--- src/rtl/proc_seq_if.sv ---
// Load/control handshake and processor-side program-RAM write/run signals for proc_seq.
interface proc_seq_if;
  logic        start;
  logic        abort;
  logic        ld_valid;
  logic [31:0] ld_data;
  logic        ld_last;
  logic        ld_ready;
  logic [8:0]  p_addr;
  logic        p_wEn;
  logic [31:0] p_wDat;
  logic        p_working;
  logic        busy;
  logic        done;
  logic [9:0]  words;

  modport master (
    output start, abort, ld_valid, ld_data, ld_last,
    input  ld_ready, p_addr, p_wEn, p_wDat, p_working, busy, done, words
  );

  modport slave (
    input  start, abort, ld_valid, ld_data, ld_last,
    output ld_ready, p_addr, p_wEn, p_wDat, p_working, busy, done, words
  );
endinterface

--- src/rtl/proc_seq.sv ---
// Load-then-run sequencer: streams a program into processor RAM, then holds
// the processor working for words+DRAIN cycles and pulses done.
module proc_seq #(
  parameter int unsigned DEPTH = 512,
  parameter int unsigned DRAIN = 2
) (
  input logic        clock,
  input logic        rst_n,
  proc_seq_if.slave  bus
);

  localparam int unsigned CW = $clog2(DEPTH + DRAIN + 1);

  typedef enum logic [2:0] {
    IDLE,
    LOAD,
    FLUSH,
    RUN,
    DONE
  } state_e;

  state_e          state_q, state_d;
  logic [8:0]      ptr_q, ptr_d;
  logic [8:0]      addr_q, addr_d;
  logic [31:0]     wdat_q, wdat_d;
  logic            wen_q, wen_d;
  logic            work_q, work_d;
  logic            ready_q, ready_d;
  logic            busy_q, busy_d;
  logic            done_q, done_d;
  logic [9:0]      words_q, words_d;
  logic [CW-1:0]   cnt_q, cnt_d;

  always_comb begin
    state_d = state_q;
    ptr_d   = ptr_q;
    addr_d  = addr_q;
    wdat_d  = wdat_q;
    wen_d   = 1'b0;
    work_d  = 1'b0;
    done_d  = 1'b0;
    words_d = words_q;
    cnt_d   = cnt_q;

    case (state_q)
      IDLE: begin
        if (bus.start) begin
          state_d = LOAD;
          ptr_d   = '0;
          words_d = '0;
        end
      end
      LOAD: begin
        // abort wins over a word offered at the same edge
        if (bus.abort) begin
          state_d = IDLE;
        end else if (bus.ld_valid) begin
          wen_d   = 1'b1;
          addr_d  = ptr_q;
          wdat_d  = bus.ld_data;
          ptr_d   = ptr_q + 9'd1;
          words_d = words_q + 10'd1;
          if (bus.ld_last || (words_q == 10'(DEPTH - 1))) begin
            state_d = FLUSH;
          end
        end
      end
      FLUSH: begin
        if (bus.abort) begin
          state_d = IDLE;
        end else begin
          state_d = RUN;
          work_d  = 1'b1;
          cnt_d   = CW'(words_q) + CW'(DRAIN);
        end
      end
      RUN: begin
        if (bus.abort) begin
          state_d = IDLE;
        end else begin
          cnt_d = cnt_q - CW'(1);
          if (cnt_q == CW'(1)) begin
            state_d = DONE;
            done_d  = 1'b1;
          end else begin
            work_d = 1'b1;
          end
        end
      end
      DONE: begin
        state_d = IDLE;
      end
      default: begin
        state_d = IDLE;
      end
    endcase

    // ready/busy are registered copies of the upcoming state
    ready_d = (state_d == LOAD);
    busy_d  = (state_d != IDLE);
  end

  always_ff @(posedge clock) begin
    if (!rst_n) begin
      state_q <= IDLE;
      ptr_q   <= '0;
      addr_q  <= '0;
      wdat_q  <= '0;
      wen_q   <= 1'b0;
      work_q  <= 1'b0;
      ready_q <= 1'b0;
      busy_q  <= 1'b0;
      done_q  <= 1'b0;
      words_q <= '0;
      cnt_q   <= '0;
    end else begin
      state_q <= state_d;
      ptr_q   <= ptr_d;
      addr_q  <= addr_d;
      wdat_q  <= wdat_d;
      wen_q   <= wen_d;
      work_q  <= work_d;
      ready_q <= ready_d;
      busy_q  <= busy_d;
      done_q  <= done_d;
      words_q <= words_d;
      cnt_q   <= cnt_d;
    end
  end

  assign bus.ld_ready  = ready_q;
  assign bus.p_addr    = addr_q;
  assign bus.p_wEn     = wen_q;
  assign bus.p_wDat    = wdat_q;
  assign bus.p_working = work_q;
  assign bus.busy      = busy_q;
  assign bus.done      = done_q;
  assign bus.words     = words_q;

endmodule

--- src/flat_wrapper.sv ---
// flat-port wrapper written by rule: the top's interface ports become plain ports
module proc_seq_flat 
#(
  parameter int unsigned DEPTH = 512,
  parameter int unsigned DRAIN = 2
)
  (clock, rst_n, bus_start, bus_abort, bus_ld_valid, bus_ld_data, bus_ld_last, bus_ld_ready, bus_p_addr, bus_p_wEn, bus_p_wDat, bus_p_working, bus_busy, bus_done, bus_words);
  proc_seq_if bus_i ();
  input logic clock;
  input logic rst_n;
  input wire logic [$bits(bus_i.start)-1:0] bus_start;
  input wire logic [$bits(bus_i.abort)-1:0] bus_abort;
  input wire logic [$bits(bus_i.ld_valid)-1:0] bus_ld_valid;
  input wire logic [$bits(bus_i.ld_data)-1:0] bus_ld_data;
  input wire logic [$bits(bus_i.ld_last)-1:0] bus_ld_last;
  output wire logic [$bits(bus_i.ld_ready)-1:0] bus_ld_ready;
  output wire logic [$bits(bus_i.p_addr)-1:0] bus_p_addr;
  output wire logic [$bits(bus_i.p_wEn)-1:0] bus_p_wEn;
  output wire logic [$bits(bus_i.p_wDat)-1:0] bus_p_wDat;
  output wire logic [$bits(bus_i.p_working)-1:0] bus_p_working;
  output wire logic [$bits(bus_i.busy)-1:0] bus_busy;
  output wire logic [$bits(bus_i.done)-1:0] bus_done;
  output wire logic [$bits(bus_i.words)-1:0] bus_words;
  assign bus_i.start = bus_start;
  assign bus_i.abort = bus_abort;
  assign bus_i.ld_valid = bus_ld_valid;
  assign bus_i.ld_data = bus_ld_data;
  assign bus_i.ld_last = bus_ld_last;
  assign bus_ld_ready = bus_i.ld_ready;
  assign bus_p_addr = bus_i.p_addr;
  assign bus_p_wEn = bus_i.p_wEn;
  assign bus_p_wDat = bus_i.p_wDat;
  assign bus_p_working = bus_i.p_working;
  assign bus_busy = bus_i.busy;
  assign bus_done = bus_i.done;
  assign bus_words = bus_i.words;
  proc_seq #(.DEPTH(DEPTH), .DRAIN(DRAIN)) u_core (.clock(clock), .rst_n(rst_n), .bus(bus_i));
endmodule
--- config.mk ---
export PLATFORM = asap7
export DESIGN_NAME = proc_seq_flat
export DESIGN_NICKNAME = d
export VERILOG_FILES = /design/src/rtl/proc_seq_if.sv /design/src/rtl/proc_seq.sv /design/src/flat_wrapper.sv
export SDC_FILE = /design/constraint.sdc
export NUM_CORES = 1
export LEC_CHECK = 0
export ABC_AREA = 1
export BUFFER_PORTS_ARGS = -buffer_cell BUFx2_ASAP7_75t_R
export CAP_MARGIN = 20
export CELL_PAD_IN_SITES_DETAIL_PLACEMENT = 1
export CELL_PAD_IN_SITES_GLOBAL_PLACEMENT = 1
export CORE_UTILIZATION = 43
export CORNER = TC
export DETAILED_ROUTE_END_ITERATION = 8
export PLACE_DENSITY_LB_ADDON = 0.1
export SLEW_MARGIN = 20
export SYNTH_ARGS = -nofsm -noshare
export SYNTH_HDL_FRONTEND = slang
export SYNTH_SLANG_ARGS = --single-unit
--- constraint.sdc ---
# times in ps, capacitances in fF
create_clock -name clock -period 290 [get_ports clock]
set_input_delay 29 -clock clock [delete_from_list [all_inputs] [get_ports clock]]
set_output_delay 29 -clock clock [all_outputs]
set_load 2 [all_outputs]
==> run summary, run 1 <==
Seq pwr share: 46.6%
largest net degree at the start of global routing: 51
first-pass detailed-route iteration total: 2
Arrival @ worst endpoint: 336 ps
IO Pins: 94
CTS Root Cell: BUFx4
Post-CTS Setup Bufs: 0
Iteration-0 DRC Markers: 67
Max IR drop VDD: 8.17 mV
Port Buf Inserts: 93
Worst setup SP type: flop
power share of the clock group: 40.5%
DRC Markers: 0
r2r setup slk: 15 ps
post-CTS sizing: 0
Max-Cap Viols: 0
maximum clock path buffer count: 2
Clock Skew: 3.76 ps
required time of the critical path: 351 ps
Crit. End Element: flop
status: complete, no violations
Mean Syn Cell Area: 0.125 um^2
die width: 13.3 um
die outline area: 177 um^2
Seq cells post-synth: 78
GRT overflow: 0
vias in the first global route: 4269
kind of critical path: flop to flop
Switching Share: 23.3%
Final #Nets: 641
core outline area: 124 um^2
Yosys cell types: 29
clock transition at the registers of the reported paths: 24 ps
share of cells above drive strength 1: 51.5%
Placer Congestion: 0.561
final worst path period share: 95.0%
H-tree depth: 3
syn nets: 479
synth-to-layout area growth: 29.3%
vias per std cell: 6.26
total wire length: 1290 um
NetSw: 0.166 mW
Tmin final: 275 ps
CTS tree: built
PD cells: 10000 nW/um^2
Seq/Total Area, Yosys: 41.4%
final worst slack: 14.6 ps
Hold Path Class: input pin to flop
CP Max Fanout: 48
setup TNS: 0 ps
worst-skew pair later-pin latency: 65 ps
routed via count: 4319
Logic pwr share: 12.8%
Max Slew Vio Count: 0
# rows: 41
synthesized area: 54.9 um^2
DR WL/cell: 1.87 um
unrepaired setup endpoints after global routing: no
relative slew slack: 59.3%
Starting Density: 44.2%
Internal Pwr Total: 0.546 mW
Synth warnings: 1
Leakage: 72.3 nW
async set-reset flop share out of synthesis: 0%
CTS Sinks: 78
DP Wirelength: 874 um
FMAX: 3630 MHz
clock buffer count from CTS: 9
Post-Synthesis Cells: 441
final number of hold-violating endpoints: 0
Slew @ Worst Pin: 130 ps
Hold Buf Count CTS: 55
Die H: 13.3 um
# diodes: 0
GRT Total Usage: 9.00%
first-pass GRT wire length: 2050 um
Top FF cell, synth: DFFHQNx1
final setup fails: 0
Post-DRT Antenna Nets: 0
DP Worst Slack: 14.5 ps
[cells by family after synthesis]
kind of cell / count (synthesis) / share of synthesized area, %
XOR/XNOR: 8 / 2.34
AO/OA/AOI/OAI: 153 / 29.4
buffers and inverters: 107 / 10.1
flip-flops: 78 / 41.4
AND/OR/NAND/NOR: 95 / 16.8
[critical path, stage by stage (launching register included)]
cell      delay (ps)
DFFHQNx1          60
INVx2             15
AND3x1            31
AND3x4            31
BUFx10            30
INVx1             21
BUFx3             41
OA21x2            36
[metal layers]
metal | global-route usage, % | part of all wire (%) | up-vias | wire, um
M3 | 17.9 | 48 | 190 | 621
M1 | - | - | 1747 | -
M4 | 2.10 | 5.7 | 57 | 73
M2 | 20.3 | 42 | 2325 | 542
M7 | 0 | 0 | - | 0
M6 | 0 | 0 | 0 | 0
M5 | 3.78 | 4.0 | 0 | 52
[worst paths after layout]
| check | cells past startpoint | to | startpoint |
|---|---|---|---|
| setup / recovery | 7 | u_core.bus.p_wDat[23] | u_core.state_q[0] |
| hold / removal | 4 | u_core.state_q[1] | bus_ld_last |
| setup reg to reg | 7 | u_core.bus.p_wDat[23] | u_core.state_q[0] |
| hold reg to reg | 1 | u_core.bus.p_addr[1] | u_core.bus.p_addr[1] |
[cells in the mapped netlist (all sizes together) (3+ instances only)]
cell type	n	area, um^2
BUF	21	1.74
INV	86	3.79
OR3	4	0.350
OA211	3	0.350
NOR2	18	1.69
XOR2	6	0.962
AO21	20	1.75
AOI211	3	0.525
NAND2	28	2.45
AOI21	23	2.68
AND2	11	0.962
DFFHQN	78	22.7
NAND3	6	0.962
OAI21	8	0.933
OA21	94	9.59
AND3	23	2.17
[flip-flops by register name (all words and copies together), names as in the netlist, 3 cells and up]
name,count
u_core.ptr_q,9
u_core.cnt_q,10
u_core.bus.p_addr,9
u_core.state_q,3
u_core.bus.p_wDat,32
u_core.bus.words,10
[layout make-up]
type / instances / area, um^2
Sequential cell: 78 / 22.7
Fill cell: 971 / 53.3
Multi-Input combinational cell: 256 / 26.7
Clock buffer: 14 / 2.42
Tap cell: 82 / 2.39
Timing Repair Buffer: 172 / 12.9
Inverter: 86 / 3.79
Clock inverter: 2 / 0.146
[layout by cell type, fill, tap and decap left out, types with 2 or more instances in the layout]
cell / netlist / routed
INVx1: 84 / 84
INVx3: 0 / 2
BUFx24: 0 / 3
OA21x2: 94 / 94
AOI21x1: 23 / 23
AOI211x1: 3 / 3
NOR2x2: 2 / 2
NOR2x1: 16 / 16
NAND2x1: 28 / 28
INVx2: 2 / 2
BUFx3: 4 / 14
BUFx4: 0 / 9
AND2x2: 11 / 11
NOR3x1: 2 / 2
OA211x2: 3 / 3
AO21x1: 20 / 20
BUFx2: 15 / 158
NAND3x1: 6 / 6
DFFHQNx1: 78 / 78
XNOR2x2: 2 / 2
AND3x1: 19 / 19
XOR2x2: 6 / 6
OR3x1: 4 / 4
AND3x2: 3 / 3
OAI21x1: 8 / 8
[through the flow]
stage / hold slack (ps) / cells / util, % / instance area (um^2) / power (mW)
after floorplan: 39.8 / 441 / - / 54.9 / 0.399
after global placement: 52.7 / 610 / 51.3 / 63.8 / 0.422
after detailed placement: 55.5 / 610 / 51.3 / 63.8 / 0.422
final: 11.1 / 690 / 57.1 / 71.0 / 0.712
after CTS: 0.331 / 681 / 56.6 / 70.4 / 0.714
after global routing: 7.70 / 690 / 57.1 / 71.0 / 0.730
[power groups by stage]
stage          clock network, mW  registers, mW  logic, mW
2_1_floorplan                  0          0.346     0.0527
3_3_place_gp                   0          0.346     0.0761
3_5_place_dp                   0          0.346     0.0765
4_1_cts                    0.293          0.332     0.0893
5_1_grt                    0.302          0.332     0.0959
6_report                   0.289          0.332     0.0914
Power figures use the tool's default switching activity.
==> inputs of run 2 (changes only) <==
Settings changed: ABC_AREA 1 to unset, CORE_UTILIZATION 43 to 42.
==> run 2 against run 1 <==
Sequential cell count is the same. Largest cell class unchanged. Largest power group unchanged. Clock power down 18%. Setup slack got worse by 6.2 ps.
==> run summary, run 2 <==
most common cell after layout, fill and taps aside: BUFx2
Top FF cell, synth: DFFHQNx1
max FFs per register: 32
die outline area: 174 um^2
share of cells above drive strength 1: 51.9%
first-pass GRT wire length: 1940 um
routed wl M3: 560 um
Post-DRT Antenna Nets: 0
Synth warnings: 1
vias in the first global route: 4092
relative slew slack: 61.9%
setup TNS: 0 ps
Starting Density: 42.6%
status: complete, no violations
Post-synth top cells: DFFHQNx1 (78), INVx1 (71), OA211x2 (47), OR2x2 (34), BUFx2 (20)
synthesized area: 52.7 um^2
CTS Sinks: 78
clock transition at the registers of the reported paths: 27 ps
CP Max Fanout: 13
Leakage: 68.7 nW
Synth area leader: DFFHQNx1
kind of critical path: flop to flop
Clock Skew: 4.67 ps
Crit. End Element: flop
Max-Cap Viols: 0
M2 Wirelength: 514 um
PD cells: 9750 nW/um^2
GRT Total Usage: 8.53%
Seq cells post-synth: 78
maximum clock path buffer count: 2
worst-skew pair later-pin latency: 65 ps
Yosys cell types: 32
unrepaired setup endpoints after global routing: no
placed cell area: 61.9 um^2
final instance area: 66.3 um^2
final setup fails: 0
Inst Count DP: 583
required time of the critical path: 344 ps
Worst setup SP type: flop
Die H: 13.2 um
cell with the most instances after synthesis: DFFHQNx1
Slew @ Worst Pin: 122 ps
syn nets: 451
Mean Syn Cell Area: 0.128 um^2
synth-to-layout area growth: 25.6%
final number of hold-violating endpoints: 0
Max Slew Vio Count: 0
commonest cells after routing, fill and taps aside: BUFx2 (125), DFFHQNx1 (78), INVx1 (71)
CTS Root Cell: BUFx4
async set-reset flop share out of synthesis: 0%
Final #Nets: 582
ranking of synthesized cells by area: DFFHQNx1 (43%), OA211x2 (10%), INVx1 (5.9%), OR2x2 (5.6%), OA21x2 (3.1%)
Tmin final: 282 ps
DP Wirelength: 851 um
DRC Markers: 0
H-tree depth: 3
Max IR drop VDD: 5.53 mV
Pwr Total: 0.646 mW
CTS tree: built
Placer Congestion: 0.532
core outline area: 124 um^2
Post-CTS Setup Bufs: 0
Final Non-Filler Cells: 631
Iteration-0 DRC Markers: 86
top-area cell type share of the netlist area: 43.1%
clock buffer count from CTS: 9
largest net degree at the start of global routing: 60
Port Buf Inserts: 93
Arrival @ worst endpoint: 335 ps
GRT overflow: 0
first-pass detailed-route iteration total: 2
vias per std cell: 6.45
post-layout util: 53.5%
final worst path period share: 97.1%
die width: 13.2 um
# diodes: 0
routed via count: 4073
M4 routed WL: 68 um
# rows: 41
DR WL/cell: 1.89 um
total wire length: 1190 um
Seq/Total Area, Yosys: 43.1%
Hold Path Class: input pin to flop
IO Pins: 94
Post-Synthesis Cells: 413
FMAX: 3550 MHz
==> run 2: changes by cell type after synthesis, moves of 9 or more <==
cell and change:
OA21x2 -78, OA211x2 +44, OR2x2 +34, AOI21x1 -15, INVx1 -13, NAND2x1 -10, NOR2x1 -9, OR3x1 +9
==> run 2: stage by stage <==
step                setup WS [ps]  hold slack (ps)
floorplan                    19.5             48.4
global placement             14.9             64.7
detailed placement           10.4             65.0
CTS                          11.0             4.32
global route                0.218            0.664
finish                       8.44             4.75
==> run 2: cell families after synthesis <==
kind of cell | Yosys count | share of synthesized area [%]
xor gates and xnor gates | 11 | 3.40
DFF | 78 | 43.1
buffers and inverters | 95 | 9.43
AOI/OAI and AO/OA | 104 | 22.2
and+or+nand+nor | 125 | 21.8
==> run 2: area by class of cell <==
class | instances | area [um^2]
tap | 82 | 2.39
clock inverter | 3 | 0.248
sequential | 78 | 22.7
fill | 921 | 57.5
timing repair buffer | 144 | 10.9
inverter | 71 | 3.11
clock buffer | 13 | 1.79
multi-input combinational | 240 | 25.0
==> run 2: what timing repair did <==
item                      4_1_cts  5_1_grt
hold endpoints to repair       32        0
gates resized for setup         0        0
hold buffers                   32        0
==> run 2: path summary, 6_finish.rpt <==
path / start / to / slack, ps / depth (start not counted)
hold reg to reg: u_core.ptr_q[8] / u_core.ptr_q[8] / 73 / 2
hold / removal: bus_ld_valid / u_core.state_q[0] / 5 / 3
setup reg to reg: u_core.state_q[1] / u_core.ptr_q[7] / 8 / 5
setup / recovery: u_core.state_q[1] / u_core.ptr_q[7] / 8 / 5
==> run 2: critical path: stages (launching register included) <==
cell and delay, ps:
DFFHQNx1 70, NAND2x1 45, OR4x1 56, OR3x1 44, XNOR2x2 34, AND2x2 19
==> run 2: metal layers <==
layer	vias up	part of all wire [%]	global-route usage (%)
M3	193	47	16.5
M4	63	5.7	2.71
M5	0	4.2	3.26
M2	2173	43	19.4
M7	-	0	0
M1	1644	-	-
M6	0	0	0
==> run 2: report_power, final <==
part | switching, mW | total [mW] | internal (mW)
logic | 0.0349 | 0.0757 | 0.0407
registers | 0.00359 | 0.332 | 0.328
clock network | 0.116 | 0.238 | 0.122
==> inputs of run 3 (changes only) <==
Settings changed: GPL_TIMING_DRIVEN set to 0.
==> run 3 against run 2 <==
Die area is the same. Highest routed layer unchanged. Non-clock buffer count grew 8. Sequential cell count is the same. Via count grew 0.49%. Critical endpoint is now u_core.bus.words[7]. Utilization shrank 0.11 points. Worst hold slack gained 5.7 ps. Fmax is essentially flat.
==> run summary, run 3 (synthesis gave the netlist of run 2 again) <==
relative slew slack: 75.0%
Slew @ Worst Pin: 80.1 ps
Hold Path Class: input pin to flop
maximum clock path buffer count: 2
unrepaired setup endpoints after global routing: no
Starting Density: 42.6%
placed cell area: 61.9 um^2
Final #Nets: 590
final number of hold-violating endpoints: 0
Clock Skew: 3.70 ps
routed via count: 4093
first-pass GRT wire length: 1960 um
vias in the first global route: 4085
clock transition at the registers of the reported paths: 23 ps
setup TNS: 0 ps
Max IR drop VDD: 5.36 mV
Leakage: 67.4 nW
Die H: 13.2 um
synth-to-layout area growth: 25.4%
core outline area: 124 um^2
PD cells: 9220 nW/um^2
DRC Markers: 0
WP depth: 6
max FFs per register: 32
IO Pins: 94
crit path cell chain: BUFx6f -> OR5x1 -> BUFx3 -> OR5x1 -> XNOR2x2 -> AND2x2
delay-heaviest family, CP: simple AND/OR/NAND/NOR gates
FMAX: 3550 MHz
Arrival @ worst endpoint: 335 ps
CTS Root Cell: BUFx4
required time of the critical path: 343 ps
CP max-delay cell: OR5x1
clock buffer count from CTS: 9
Worst setup SP type: flop
GRT overflow: 0
Port Buf Inserts: 93
Placer Congestion: 0.527
Max Slew Vio Count: 0
DP Worst Slack: 2.13 ps
GRT Total Usage: 8.80%
Max-Cap Viols: 0
first-pass detailed-route iteration total: 4
die outline area: 174 um^2
Iteration-0 DRC Markers: 78
die width: 13.2 um
worst hold slack: 10.5 ps
largest net degree at the start of global routing: 13
Tmin final: 282 ps
slowest stage delay, CP: 58 ps
Pwr Total: 0.610 mW
H-tree depth: 3
CTS tree: built
Worst Path Buf+Inv: 2
Crit path top cell by count: OR5x1
CP Max Fanout: 9
vias per std cell: 6.42
post-layout util: 53.4%
worst-skew pair later-pin latency: 64 ps
final worst slack: 8.31 ps
share of cells above drive strength 1: 52.7%
total wire length: 1230 um
kind of critical path: flop to flop
CTS Sinks: 78
final setup fails: 0
# rows: 41
DR WL/cell: 1.92 um
DP Wirelength: 903 um
most common cell after layout, fill and taps aside: BUFx2
final instance area: 66.1 um^2
Post-DRT Antenna Nets: 0
# diodes: 0
status: complete, no violations
final worst path period share: 97.1%
WHS Path Cells: 3
Inst Count DP: 588
reg2reg path depth: 6
Crit. End Element: flop
Final Non-Filler Cells: 638
commonest cells after routing, fill and taps aside: BUFx2 (146), DFFHQNx1 (77), INVx1 (71)
[run 3: cell type report]
class	count	area [um^2]
fillers	947	57.6
flip-flops and latches	78	22.8
plain buffers	24	1.88
well taps	82	2.39
clock buffers	13	1.43
repair buffers	128	9.36
inverters	71	3.11
clock inverters	2	0.175
multi-input cells	240	25.0
[run 3: worst reg2reg max path: cells and delay by family, from the launching register on]
kind / cells / stage delay (ps)
AND/OR/NAND/NOR: 3 / 131
flip-flops: 1 / 55
buffers and inverters: 2 / 53
XOR/XNOR: 1 / 32
[run 3: report_power, final]
part | switching [mW] | internal (mW) | total, mW | leakage (nW)
clock network | 0.110 | 0.0896 | 0.200 | 1.93
registers | 0.00377 | 0.328 | 0.332 | 17.2
logic | 0.0360 | 0.0417 | 0.0777 | 48.3
[run 3: final timing paths]
path | end | startpoint | slack (ps)
worst max-delay path | u_core.bus.words[7] | u_core.bus.words[1] | 8
worst min-delay path | u_core.state_q[1] | bus_ld_last | 10
worst max register to register | u_core.bus.words[7] | u_core.bus.words[1] | 8
worst min register to register | u_core.ptr_q[6] | u_core.ptr_q[6] | 71
[run 3: what timing repair did]
action,in CTS,in global routing
gates resized for setup,0,2
setup buffers,0,2
setup endpoints to repair,0,4
hold buffers,32,1
hold endpoints to repair,32,1
[run 3: per-layer routing]
layer | track usage [%] | vias up | wire, um
M7 | 0 | - | 0
M4 | 2.10 | 67 | 67
M3 | 16.3 | 204 | 555
M5 | 4.48 | 0 | 67
M1 | - | 1660 | -
M6 | 0 | 0 | 0
M2 | 20.5 | 2162 | 534
